**src/rtl/exc_request_unit_if.sv**
```systemverilog
// Exception request bus between the LEGv8 datapath and the exception request unit.
// The master side drives causes and acknowledges; the slave side returns the request.
interface exc_request_unit_if #(
    parameter int DROP_W = 8
);
    logic              ExtIRQ;
    logic              BadOpcode;
    logic              DMisalign;
    logic              ExcAck;
    logic              ERet;
    logic              Exc;
    logic [3:0]        EStatus;
    logic              InHandler;
    logic              Fatal;
    logic [DROP_W-1:0] IrqDropCnt;

    modport master (
        output ExtIRQ, BadOpcode, DMisalign, ExcAck, ERet,
        input  Exc, EStatus, InHandler, Fatal, IrqDropCnt
    );

    modport slave (
        input  ExtIRQ, BadOpcode, DMisalign, ExcAck, ERet,
        output Exc, EStatus, InHandler, Fatal, IrqDropCnt
    );
endinterface

```
**src/rtl/exc_request_unit.sv**
```systemverilog
// Exception request front-end: prioritises external IRQ and precise instruction faults,
// drives Exc/EStatus with an ACK handshake, blocks nesting and escalates nested faults to FATAL.
module exc_request_unit #(
    parameter int DROP_W = 8
) (
    input  logic              clk,
    input  logic              reset,
    exc_request_unit_if.slave bus
);

    typedef enum logic [1:0] {
        ST_IDLE    = 2'd0,
        ST_REQ     = 2'd1,
        ST_HANDLER = 2'd2,
        ST_FATAL   = 2'd3
    } state_e;

    localparam logic [3:0] CODE_NONE = 4'b0000;
    localparam logic [3:0] CODE_IRQ  = 4'b0001;
    localparam logic [3:0] CODE_BOP  = 4'b0010;
    localparam logic [3:0] CODE_MIS  = 4'b0011;

    localparam logic [DROP_W-1:0] DROP_MAX = {DROP_W{1'b1}};
    localparam logic [DROP_W-1:0] DROP_ONE = {{(DROP_W-1){1'b0}}, 1'b1};

    state_e            state_q, state_d;
    logic [3:0]        cause_q, cause_d;
    logic              irq_pend_q, irq_pend_d;
    logic [DROP_W-1:0] drop_q, drop_d;
    logic              sync1_q, sync2_q, sync2_dly_q;

    logic              irq_edge_s;
    logic [3:0]        win_code_s;
    logic              exc_s;
    logic [3:0]        estatus_s;
    logic              issue_irq_s;

    // Two-flop synchronizer plus one delay stage for edge detection on the synchronized level
    always_ff @(posedge clk or negedge reset) begin
        if (!reset) begin
            sync1_q     <= 1'b0;
            sync2_q     <= 1'b0;
            sync2_dly_q <= 1'b0;
        end else begin
            sync1_q     <= bus.ExtIRQ;
            sync2_q     <= sync1_q;
            sync2_dly_q <= sync2_q;
        end
    end

    assign irq_edge_s = sync2_q & ~sync2_dly_q;

    // Fixed priority among active causes: BadOpcode, then DMisalign, then the pending IRQ
    always_comb begin
        win_code_s = CODE_NONE;
        if (bus.BadOpcode) begin
            win_code_s = CODE_BOP;
        end else if (bus.DMisalign) begin
            win_code_s = CODE_MIS;
        end else if (irq_pend_q) begin
            win_code_s = CODE_IRQ;
        end else begin
            win_code_s = CODE_NONE;
        end
    end

    // Request FSM next-state and output decode
    always_comb begin
        state_d     = state_q;
        cause_d     = cause_q;
        exc_s       = 1'b0;
        estatus_s   = cause_q;
        issue_irq_s = 1'b0;
        case (state_q)
            ST_IDLE: begin
                estatus_s = win_code_s;
                if (win_code_s != CODE_NONE) begin
                    exc_s       = 1'b1;
                    cause_d     = win_code_s;
                    issue_irq_s = (win_code_s == CODE_IRQ);
                    if (bus.ExcAck) begin
                        state_d = ST_HANDLER;
                    end else begin
                        state_d = ST_REQ;
                    end
                end else begin
                    state_d = ST_IDLE;
                end
            end
            ST_REQ: begin
                // Code is already committed; later faults cannot change it
                exc_s = 1'b1;
                if (bus.ExcAck) begin
                    state_d = ST_HANDLER;
                end else begin
                    state_d = ST_REQ;
                end
            end
            ST_HANDLER: begin
                if (bus.BadOpcode || bus.DMisalign) begin
                    state_d = ST_FATAL;
                end else if (bus.ERet) begin
                    state_d = ST_IDLE;
                end else begin
                    state_d = ST_HANDLER;
                end
            end
            ST_FATAL: begin
                state_d = ST_FATAL;
            end
            default: begin
                state_d = ST_IDLE;
                cause_d = CODE_NONE;
            end
        endcase
    end

    // Pending-IRQ flag and saturating drop counter update
    always_comb begin
        irq_pend_d = irq_pend_q;
        drop_d     = drop_q;
        if (state_q == ST_FATAL) begin
            irq_pend_d = irq_pend_q;
        end else if (issue_irq_s) begin
            // A fresh edge arriving as the old one issues becomes the new pending request
            irq_pend_d = irq_edge_s;
        end else if (irq_edge_s) begin
            irq_pend_d = 1'b1;
            if (irq_pend_q && (drop_q != DROP_MAX)) begin
                drop_d = drop_q + DROP_ONE;
            end else begin
                drop_d = drop_q;
            end
        end else begin
            irq_pend_d = irq_pend_q;
        end
    end

    // State, cause, pending flag and drop counter registers
    always_ff @(posedge clk or negedge reset) begin
        if (!reset) begin
            state_q    <= ST_IDLE;
            cause_q    <= CODE_NONE;
            irq_pend_q <= 1'b0;
            drop_q     <= {DROP_W{1'b0}};
        end else begin
            state_q    <= state_d;
            cause_q    <= cause_d;
            irq_pend_q <= irq_pend_d;
            drop_q     <= drop_d;
        end
    end

    assign bus.Exc        = exc_s & reset;
    assign bus.EStatus    = reset ? estatus_s : CODE_NONE;
    assign bus.InHandler  = (state_q == ST_HANDLER);
    assign bus.Fatal      = (state_q == ST_FATAL);
    assign bus.IrqDropCnt = drop_q;

endmodule

```
**src/flat_wrapper.sv**
```systemverilog
// flat-port wrapper written by rule: the top's interface ports become plain ports
module exc_request_unit_flat 
#(
    parameter int DROP_W = 8
)
  (clk, reset, bus_ExtIRQ, bus_BadOpcode, bus_DMisalign, bus_ExcAck, bus_ERet, bus_Exc, bus_EStatus, bus_InHandler, bus_Fatal, bus_IrqDropCnt);
  exc_request_unit_if #(.DROP_W(DROP_W)) bus_i ();
  input  logic clk;
  input  logic reset;
  input wire logic [$bits(bus_i.ExtIRQ)-1:0] bus_ExtIRQ;
  input wire logic [$bits(bus_i.BadOpcode)-1:0] bus_BadOpcode;
  input wire logic [$bits(bus_i.DMisalign)-1:0] bus_DMisalign;
  input wire logic [$bits(bus_i.ExcAck)-1:0] bus_ExcAck;
  input wire logic [$bits(bus_i.ERet)-1:0] bus_ERet;
  output wire logic [$bits(bus_i.Exc)-1:0] bus_Exc;
  output wire logic [$bits(bus_i.EStatus)-1:0] bus_EStatus;
  output wire logic [$bits(bus_i.InHandler)-1:0] bus_InHandler;
  output wire logic [$bits(bus_i.Fatal)-1:0] bus_Fatal;
  output wire logic [$bits(bus_i.IrqDropCnt)-1:0] bus_IrqDropCnt;
  assign bus_i.ExtIRQ = bus_ExtIRQ;
  assign bus_i.BadOpcode = bus_BadOpcode;
  assign bus_i.DMisalign = bus_DMisalign;
  assign bus_i.ExcAck = bus_ExcAck;
  assign bus_i.ERet = bus_ERet;
  assign bus_Exc = bus_i.Exc;
  assign bus_EStatus = bus_i.EStatus;
  assign bus_InHandler = bus_i.InHandler;
  assign bus_Fatal = bus_i.Fatal;
  assign bus_IrqDropCnt = bus_i.IrqDropCnt;
  exc_request_unit #(.DROP_W(DROP_W)) u_core (.clk(clk), .reset(reset), .bus(bus_i));
endmodule
```
**config.mk**
```make
export PLATFORM = asap7
export DESIGN_NAME = exc_request_unit_flat
export DESIGN_NICKNAME = d
export VERILOG_FILES = /design/src/rtl/exc_request_unit_if.sv /design/src/rtl/exc_request_unit.sv /design/src/flat_wrapper.sv
export SDC_FILE = /design/constraint.sdc
export NUM_CORES = 1
export LEC_CHECK = 0
export ABC_CLOCK_PERIOD_IN_PS = 225
export BUFFER_PORTS_ARGS = -buffer_cell BUFx2_ASAP7_75t_R
export CAP_MARGIN = 10
export CORE_AREA = 0.8 0.8 6.4 6.1
export CORNER = TC
export CTS_BUF_LIST = BUFx16f_ASAP7_75t_R
export DETAILED_ROUTE_END_ITERATION = 10
export DIE_AREA = 0 0 7.2 6.9
export PLACE_DENSITY = 0.73
export SYNTH_ARGS = -nofsm -noshare
export SYNTH_HDL_FRONTEND = slang
export SYNTH_SLANG_ARGS = --single-unit
```
**constraint.sdc**
```tcl
# times in ps, capacitances in fF
create_clock -name clk -period 225 [get_ports clk]
set_input_delay 33.75 -clock clk [delete_from_list [all_inputs] [get_ports clk]]
set_output_delay 33.75 -clock clk [all_outputs]
set_load 1 [all_outputs]
```
==> flow_summary_export.csv, run 1 <==
group,metric,value,unit
outcome,outcome,"complete, but fails checks",
outcome,violations,"negative setup slack",
final_layout,drive_gt1_frac,0.457,
yosys,ys.flop_type,"DFFASRHQNx1",
global_route,grt_pass1_vias,1018,
critical_path,critical_path.endpoint_type,"primary output",
critical_path,start_kind,"flip-flop",
routing,drc,0,
placement,gp_congestion,0.469,
routing,ant_nets,0,
routing,wl_per_cell,1.27,um
routing,drtIter0Drc,19,
yosys,ys_types,27,
global_route,grt_use_total,0.0643,
placement,io_buffer_count,19,
critical_path,cp_data_arrival_time,212,ps
cts,cts_max_level,1,
die,initial_core_util,0.451,
die,fp.dieArea,49.7,um2
cts,cts_buffers,3,
die,die_h,6.90,um
critical_path,path_max_fanout,3,
final_layout,fin_cells,189,
placement,dp_worst_setup_slack,-13.5,ps
final_layout,finish.utilization,0.688,
cts,clk_path_buf_depth,2,
yosys,syn-cell-area,12.9,um2
timing,post-route-min-period,246,ps
cts,clk_latency,35,ps
yosys,synth_warnings,1,
final_layout,nets,160,
power,powerDensity,12900,nW/um2
power,ir_drop,0.00894,V
yosys,ys_seq_area_frac,0.472,
final_layout,area_delta_synth_final,52.7,%
critical_path,crit_type,"flip-flop to primary output",
yosys,avgSynthCellArea,0.146,um2
cts,cts-root-buf,"BUFx16f",
die,num_rows,19,
placement,dp.cells,176,
die,core_region_area,28.5,um2
timing,report.final.slew_viol_count,0,
power,total_leakage_power,19.0,nW
routing,m2Wirelength,80,um
timing,rsz0062_at_grt,"yes",
final_layout,layout_commonest_cell,"BUFx3",
placement,hpwl,191,um
routing,via_count,1004,
routing,finalWirelength,240,um
cts,cts.sinks,16,
global_route,overflow,0,
die,io_pins,22,
timing,tns,-57.7,ps
routing,m4_length,24,um
final_layout,num_antenna_cells,0,
routing,viasPerCell,5.31,
timing,hold_violations,0,
min_path,hp-class,"primary input to flip-flop",
timing,max_slew.worst_pin.slew,43.8,ps
placement,placed_area,17.5,um2
timing,maxSlewHeadroom,0.863,
final_layout,fin_area,19.6,um2
yosys,syn_inst,88,
routing,drtPass1Iterations,2,
routing,m3WireLength,127,um
critical_path,cp.required,191,ps
global_route,grt_pass1_wl,414,um
cts,tritoncts,"done",
die,die_w,7.20,um
timing,finClkSkew,1.45,ps
timing,min_period_over_period,1.09,
yosys,synth_seq_cells,16,
final_layout,layout_common_cells,"BUFx3, BUFx2, DFFASRHQNx1, TIEHIx1, INVx1",
timing,fin_ws,-20.6,ps
flow_run,cap_violations,0,
global_route,grt_max_degree,11,
cts,clk_pin_slew_worst_paths,9,ps
timing,max_freq,4070,MHz
timing,setup_viol,7,
yosys,synth-async-reset-ratio,1.00,
logic make-up (layout without fill, tap and decap cells):
logic type / after synthesis / in the layout / share of synthesized area
AOI/OAI and AO/OA: 19 / 19 / 0.178
xor gates and xnor gates: 4 / 4 / 0.0522
buffers and inverters: 21 / 68 / 0.0896
DFF: 16 / 16 / 0.472
other: 2 / 18 / 0.00680
and+or+nand+nor: 26 / 26 / 0.202
registers in the layout, indices dropped and copies added (netlist names):
name / cells
u_core.sync2_q: 1
u_core.bus.IrqDropCnt: 8
u_core.cause_q: 2
u_core.state_q: 2
u_core.sync1_q: 1
u_core.irq_pend_q: 1
u_core.sync2_dly_q: 1
metrics by stage:
step | hold slack, ps | power (W)
floorplan | 12.6 | 0.000112
finish | 1.07 | 0.000254
global route | 0.717 | 0.000261
detailed placement | 36.1 | 0.000128
global placement | 36.3 | 0.000128
CTS | 1.07 | 0.000253
critical path, cell delays in order (launching register included):
cell and delay (ps):
DFFASRHQNx1 62, BUFx3 26, NAND2x2 9, AO21x1 25, OAI22x1 15, AND2x2 22, BUFx3 16
routing by layer:
layer | share of wire | GRT usage | vias up
M5 | 0.033 | 0.0228 | 0
M3 | 0.53 | 0.133 | 71
M1 | - | - | 391
M4 | 0.10 | 0.0225 | 17
M2 | 0.33 | 0.137 | 525
M6 | 0 | 0 | 0
M7 | 0 | 0 | -
where the power goes:
part           leakage (nW)  internal, W  switching (W)
combinational          14.3    0.0000238      0.0000240
sequential             3.14    0.0000782     0.00000328
clock                  1.53    0.0000921      0.0000323
total                  19.0     0.000194      0.0000596
synth_stat cells (2+ instances only):
cell type	n	share of area
AOI21x1	4	0.036
NOR2x1	4	0.027
BUFx2	3	0.017
OR3x1	4	0.027
OAI21x1	2	0.018
DFFASRHQNx1	16	0.47
AND2x2	6	0.041
AO21x1	5	0.034
NOR3x1	2	0.025
OAI22x1	2	0.023
INVx1	16	0.054
NAND2x1	2	0.014
XNOR2x1	2	0.027
OA21x2	2	0.016
OR5x1	2	0.018
XNOR2x2	2	0.025
OR4x1	4	0.032
worst paths after layout:
| kind | cells after the start | startpoint | to | slack (ps) |
|---|---|---|---|---|
| setup / recovery | 6 | u_core.state_q[0] | bus_EStatus[0] | -21 |
| hold / removal | 1 | bus_ExtIRQ | u_core.sync1_q | 1 |
| setup reg to reg | 5 | u_core.state_q[0] | u_core.bus.IrqDropCnt[2] | -5 |
| hold reg to reg | 1 | u_core.sync1_q | u_core.sync2_q | 48 |
| max in group asynchronous | 3 | reset | u_core.bus.IrqDropCnt[7] | 159 |
| min in group asynchronous | 2 | reset | u_core.sync2_dly_q | 15 |
cell type report:
type	instances	area (um2)
clock buffer	3	0.962
fill	134	8.89
inverter	16	0.729
multi-input combinational	49	5.83
sequential	16	6.07
tap	38	1.11
tie	18	0.787
timing repair buffer	49	4.16
what timing repair did:
item | 4_1_cts | 5_1_grt
endpoints found under the hold margin | 1 | 0
gates resized for setup | 10 | 1
endpoints found under the setup margin | 12 | 12
hold buffers | 1 | 0
pin swaps | 4 | 11
setup buffers | 4 | 5
Note: power is estimated with default switching activity, not from simulation.
==> run 2: changes to the inputs <==
Settings changed: ABC_AREA set to 1, CORE_AREA 0.8 0.8 6.4 6.1 to 0.8 0.8 6.9 6.5, CTS_CLUSTER_DIAMETER set to 20, DIE_AREA 0 0 7.2 6.9 to 0 0 7.7 7.3, PLACE_DENSITY 0.73 to 0.74.
==> run 2 against run 1 <==
Net effect: the flow still finishes with violations (negative setup slack); total power decreased by 23%; count of clock-buffer cells in the layout unchanged; combinational power decreased by 78%; maximum frequency up 0.11%; sequential share of layout area shrank 3.4 points; critical path depth unchanged; utilization is 4.5 points lower; largest cell class is now multi-input combinational cells.
==> flow_summary_export.csv, run 2 <==
group,metric,value,unit
global_route,grt_pass1_vias,1086,
critical_path,cpMaxStageDelayCell,"DFFASRHQNx1",
routing,drtIter0Drc,10,
min_path,hp-class,"primary input to async pin",
timing,hold-worst-slack,7.96,ps
critical_path,critPathMostFrequentCell,"AND2x2",
critical_path,critical_path.endpoint_type,"primary output",
timing,rsz0062_at_grt,"yes",
yosys,avgSynthCellArea,0.143,um2
global_route,grt_pass1_wl,453,um
critical_path,cp_data_arrival_time,212,ps
cts,clk_latency,36,ps
yosys,ys.flop_type,"DFFASRHQNx1",
timing,post-route-min-period,245,ps
timing,min_period_over_period,1.09,
yosys,synth.area.top_cells,"DFFASRHQNx1, NOR2x2, NOR2x1",
power,power,0.000196,W
placement,dp.cells,197,
yosys,syn-cell-area,15.9,um2
yosys,ys_seq_area_frac,0.382,
outcome,outcome,"complete, but fails checks",
timing,report.final.slew_viol_count,0,
die,fp.dieArea,56.2,um2
placement,gp_congestion,0.507,
final_layout,multiInputGateArea,8.60,um2
final_layout,layout_common_cells,"BUFx3, BUFx2, INVx1, DFFASRHQNx1, TIEHIx1",
routing,via_count,1080,
global_route,grt_use_total,0.0662,
die,die_w,7.70,um
cts,clk_path_buf_depth,2,
critical_path,worst-path-buf-inv,2,
critical_path,path_max_fanout,3,
routing,ant_nets,0,
timing,hold_violations,0,
final_layout,num-fill-cells,179,
timing,maxSlewHeadroom,0.835,
critical_path,cp.required,191,ps
placement,hpwl,204,um
cts,cts_max_level,1,
final_layout,layout_commonest_cell,"BUFx3",
placement,dp_worst_setup_slack,0.0850,ps
critical_path,start_kind,"flip-flop",
timing,fin_ws,-20.4,ps
final_layout,nets,175,
yosys,ys_types,26,
die,num_rows,21,
timing,max_freq,4080,MHz
final_layout,drive_gt1_frac,0.467,
yosys,synth_warnings,1,
timing,max_slew.worst_pin.slew,52.7,ps
final_layout,num_antenna_cells,0,
routing,wl_per_cell,1.27,um
yosys,synth.most_common_cell,"INVx1",
cts,cts.sinks,16,
routing,viasPerCell,5.17,
power,ir_drop,0.00424,V
routing,finalWirelength,265,um
global_route,grt_max_degree,15,
power,powerDensity,8900,nW/um2
final_layout,register_area,6.07,um2
yosys,syn_inst,111,
yosys,synth-async-reset-ratio,1.00,
critical_path,crit_path_max_incr_delay,62,ps
global_route,overflow,0,
routing,drc,0,
final_layout,largest_reg_flops,8,
cts,cts-root-buf,"BUFx16f",
yosys,synth.top_cell.area_share,0.382,
flow_run,cap_violations,0,
critical_path,crit_type,"flip-flop to primary output",
yosys,netlist_top_cells_count,"INVx1, DFFASRHQNx1, NOR2x1",
die,initial_core_util,0.463,
die,io_pins,22,
final_layout,area_delta_synth_final,39.0,%
power,total_leakage_power,20.3,nW
timing,finClkSkew,1.61,ps
cts,tritoncts,"done",
routing,drtPass1Iterations,2,
cts,clk_pin_slew_worst_paths,9,ps
die,core_region_area,34.3,um2
placement,io_buffer_count,19,
outcome,violations,"negative setup slack",
final_layout,fin_cells,209,
yosys,yosys.area.top_type,"DFFASRHQNx1",
die,die_h,7.30,um
timing,setup_viol,7,
yosys,synth_seq_cells,16,
critical_path,critical_path.top_delay_family,"flip-flops",
final_layout,finish.utilization,0.643,
cts,cts_buffers,3,
critical_path,critical_path.cell_chain,"AND2x2 -> INVx2 -> NOR2x1 -> AO21x1 -> AND2x2 -> BUFx3",
run 2: cell count changes after synthesis, sizes merged, moves of 3 or more:
cell   change
NAND3      +3
NOR2      +13
OR4        -4
OR3        -3
OAI21      +4
NAND2      +7
NOR3       +3
XOR2       +5
INV        +6
XNOR2      -4
run 2: worst paths after layout:
kind | cells past startpoint | start | to | slack [ps]
max | 6 | u_core.state_q[1] | bus_EStatus[1] | -20
min | 2 | reset | u_core.cause_q[1] | 8
max reg2reg | 7 | u_core.state_q[0] | u_core.bus.IrqDropCnt[0] | -9
min reg2reg | 1 | u_core.sync1_q | u_core.sync2_q | 48
max in group asynchronous | 3 | reset | u_core.bus.IrqDropCnt[6] | 168
min in group clk | 2 | bus_ExtIRQ | u_core.sync1_q | 17
run 2: cell families after synthesis:
family	count (synthesis)	synth area share
xor+xnor	5	0.0506
buf+inv	25	0.0846
other cells	2	0.00551
flops	16	0.382
simple gates	43	0.339
compound gates	20	0.138
run 2: repair_timing:
action,CTS,global route
hold buffers,1,1
cloned,0,0
pin swaps,4,14
resized for setup,7,4
endpoints found under the hold margin,2,1
setup buffers,5,3
endpoints found under the setup margin,3,10
run 2: per-stage QoR:
step | instance area, um2 | TNS, ps
final | 22.0 | -81.4
after floorplan | 16.6 | 0
after detailed placement | 20.0 | 0
after CTS | 21.6 | -84.6
after global routing | 22.0 | -129
after global placement | 20.0 | 0
run 2: layout make-up:
| cell class | instances | share of cell area |
|---|---|---|
| repair buffers | 39 | 0.148 |
| well taps | 42 | 0.0556 |
| flip-flops and latches | 16 | 0.275 |
| inverters | 22 | 0.0489 |
| clock inverters | 1 | 0.00265 |
| multi-input cells | 68 | 0.390 |
| clock buffers | 3 | 0.0437 |
| tie cells | 18 | 0.0357 |
run 2: per-layer routing:
metal,GRT usage,wire [um]
M2,0.137,99
M6,0,0
M4,0.0272,14
M5,0.0304,15
M7,0,0
M3,0.132,135
run 2: where the power goes:
group	switching [W]	leakage, nW	internal [W]	total (W)
sequential	0.000000534	2.55	0.0000556	0.0000561
combinational	0.00000698	16.2	0.00000367	0.0000107
clock	0.0000361	1.59	0.0000933	0.000129
total	0.0000436	20.3	0.000153	0.000196
==> run 3: changes to the inputs <==
Settings changed: SKIP_LAST_GASP set to 1.
==> run 3 against run 2 <==
Net effect: the flow still finishes with violations (negative setup slack); global-route usage is the same; sequential cell count is the same; worst hold slack gained 0.20 ps; worst setup slack gained 0.94 ps; total power is essentially flat; clock skew shrank 0.17 ps; register-to-register slack is essentially flat; count of clock-buffer cells in the layout is the same; routed wire length shrank 0.38%; design area is the same; sequential power is essentially flat; cell count is the same; largest power group unchanged.
==> flow_summary_export.csv, run 3 (synthesis gave the netlist of run 2 again) <==
group,metric,value,unit
critical_path,startpoint,"u_core.state_q[1]",
critical_path,crit_type,"flip-flop to primary output",
routing,ant_nets,0,
global_route,grt_pass1_vias,1086,
timing,setup_viol,7,
timing,maxSlewHeadroom,0.835,
outcome,violations,"negative setup slack",
placement,gp_congestion,0.507,
final_layout,layout_commonest_cell,"BUFx3",
min_path,hp-class,"primary input to async pin",
timing,max_freq,4090,MHz
flow_run,cap_violations,0,
final_layout,nets,175,
power,powerDensity,8900,nW/um2
final_layout,fin_area,22.0,um2
routing,drc,0,
timing,tns,-78.5,ps
routing,viasPerCell,5.18,
power,p_switching,0.0000437,W
power,ir_drop,0.00424,V
timing,fin_ws,-19.4,ps
global_route,overflow,0,
timing,hold_violations,0,
power,p_sw_frac,0.222,
power,total_leakage_power,20.3,nW
final_layout,num_antenna_cells,0,
power,clock_power_share,0.660,
cts,cts-root-buf,"BUFx16f",
routing,finalWirelength,264,um
die,fp.dieArea,56.2,um2
placement,placed_area,20.0,um2
die,initial_core_util,0.463,
outcome,outcome,"complete, but fails checks",
cts,clk_latency,36,ps
routing,drtPass1Iterations,2,
cts,clk_pin_slew_worst_paths,9,ps
cts,cts_max_level,1,
critical_path,cp.required,191,ps
critical_path,cp_data_arrival_time,211,ps
routing,wl_per_cell,1.26,um
die,die_h,7.30,um
global_route,grt_use_total,0.0662,
die,die_w,7.70,um
placement,hpwl,204,um
timing,finClkSkew,1.45,ps
placement,io_buffer_count,19,
die,core_region_area,34.3,um2
critical_path,start_kind,"flip-flop",
die,num_rows,21,
final_layout,drive_gt1_frac,0.467,
routing,drtIter0Drc,2,
power,power,0.000196,W
die,io_pins,22,
timing,min_period_over_period,1.09,
critical_path,worstReg2RegStart,"u_core.state_q[0]",
routing,via_count,1082,
timing,max_slew.worst_pin.slew,52.7,ps
cts,clk_path_buf_depth,2,
timing,post-route-min-period,244,ps
global_route,grt_max_degree,15,
timing,rsz0062_at_grt,"yes",
critical_path,critical_path.endpoint_type,"primary output",
cts,tritoncts,"done",
critical_path,path_max_fanout,3,
cts,cts_buffers,3,
final_layout,area_delta_synth_final,39.0,%
power,power_frac_seq,0.286,
final_layout,layout_common_cells,"BUFx3, BUFx2, INVx1, DFFASRHQNx1, TIEHIx1",
power,comb_power_share,0.054,
power,intPower,0.000153,W
final_layout,largest_reg_flops,8,
global_route,grt_pass1_wl,453,um
timing,report.final.slew_viol_count,0,
cts,cts.sinks,16,
[run 3: stage by stage]
step,worst slack (ps),hold slack (ps),instances,utilization
2_1_floorplan,0.553,12.6,127,-
3_3_place_gp,4.76,30.1,197,0.585
3_5_place_dp,0.0850,30.3,197,0.585
4_1_cts,-20.5,0.376,206,0.631
5_1_grt,-27.8,9.22,209,0.643
6_report,-19.4,8.17,209,0.643
[run 3: worst max-delay path: stages (launching register included)]
cell         delay [ps]
DFFASRHQNx1          62
AND2x2               30
INVx2                10
NOR2x1               12
AO21x1               25
AND2x2               19
BUFx3                17
[run 3: final timing paths]
path,to,slack (ps),cells after the start
worst min register to register,u_core.sync2_q,48,1
worst max-delay path,bus_EStatus[1],-19,6
min in group clk,u_core.sync1_q,18,2
max in group asynchronous,u_core.bus.IrqDropCnt[6],167,3
worst max register to register,u_core.bus.IrqDropCnt[0],-9,7
worst min-delay path,u_core.cause_q[1],8,2
[run 3: cell type report]
cell class                 count  area, um2
tap                           42       1.22
timing repair buffer          39       3.27
inverter                      22       1.08
multi-input combinational     68       8.60
clock buffer                   3      0.962
clock inverter                 1     0.0583
sequential                    16       6.07
tie                           18      0.787
fill                         179       12.2
[run 3: power groups by stage]
stage	clock network [W]	registers, W	logic, W
3_5_place_dp	0	0.0000570	0.00000974
6_report	0.000129	0.0000561	0.0000107
3_3_place_gp	0	0.0000570	0.00000967
4_1_cts	0.000130	0.0000562	0.0000103
2_1_floorplan	0	0.0000570	0.00000554
5_1_grt	0.000134	0.0000561	0.0000116
[run 3: metal layers]
layer  wire, um  track usage  up-vias  part of all wire
M7            0            0        -                 0
M6            0            0        0                 0
M1            -            -      431                 -
M2           99        0.137      590              0.38
M5           15       0.0304        0             0.057
M4           15       0.0272       18             0.057
M3          134        0.132       43              0.51
[run 3: timing repair]
| action | 4_1_cts | 5_1_grt |
|---|---|---|
| hold endpoints to repair | 2 | 1 |
| gates resized for setup | 7 | 4 |
| hold buffers | 1 | 1 |
| setup buffers | 5 | 3 |
| endpoints found under the setup margin | 3 | 10 |
| pin swaps | 4 | 14 |
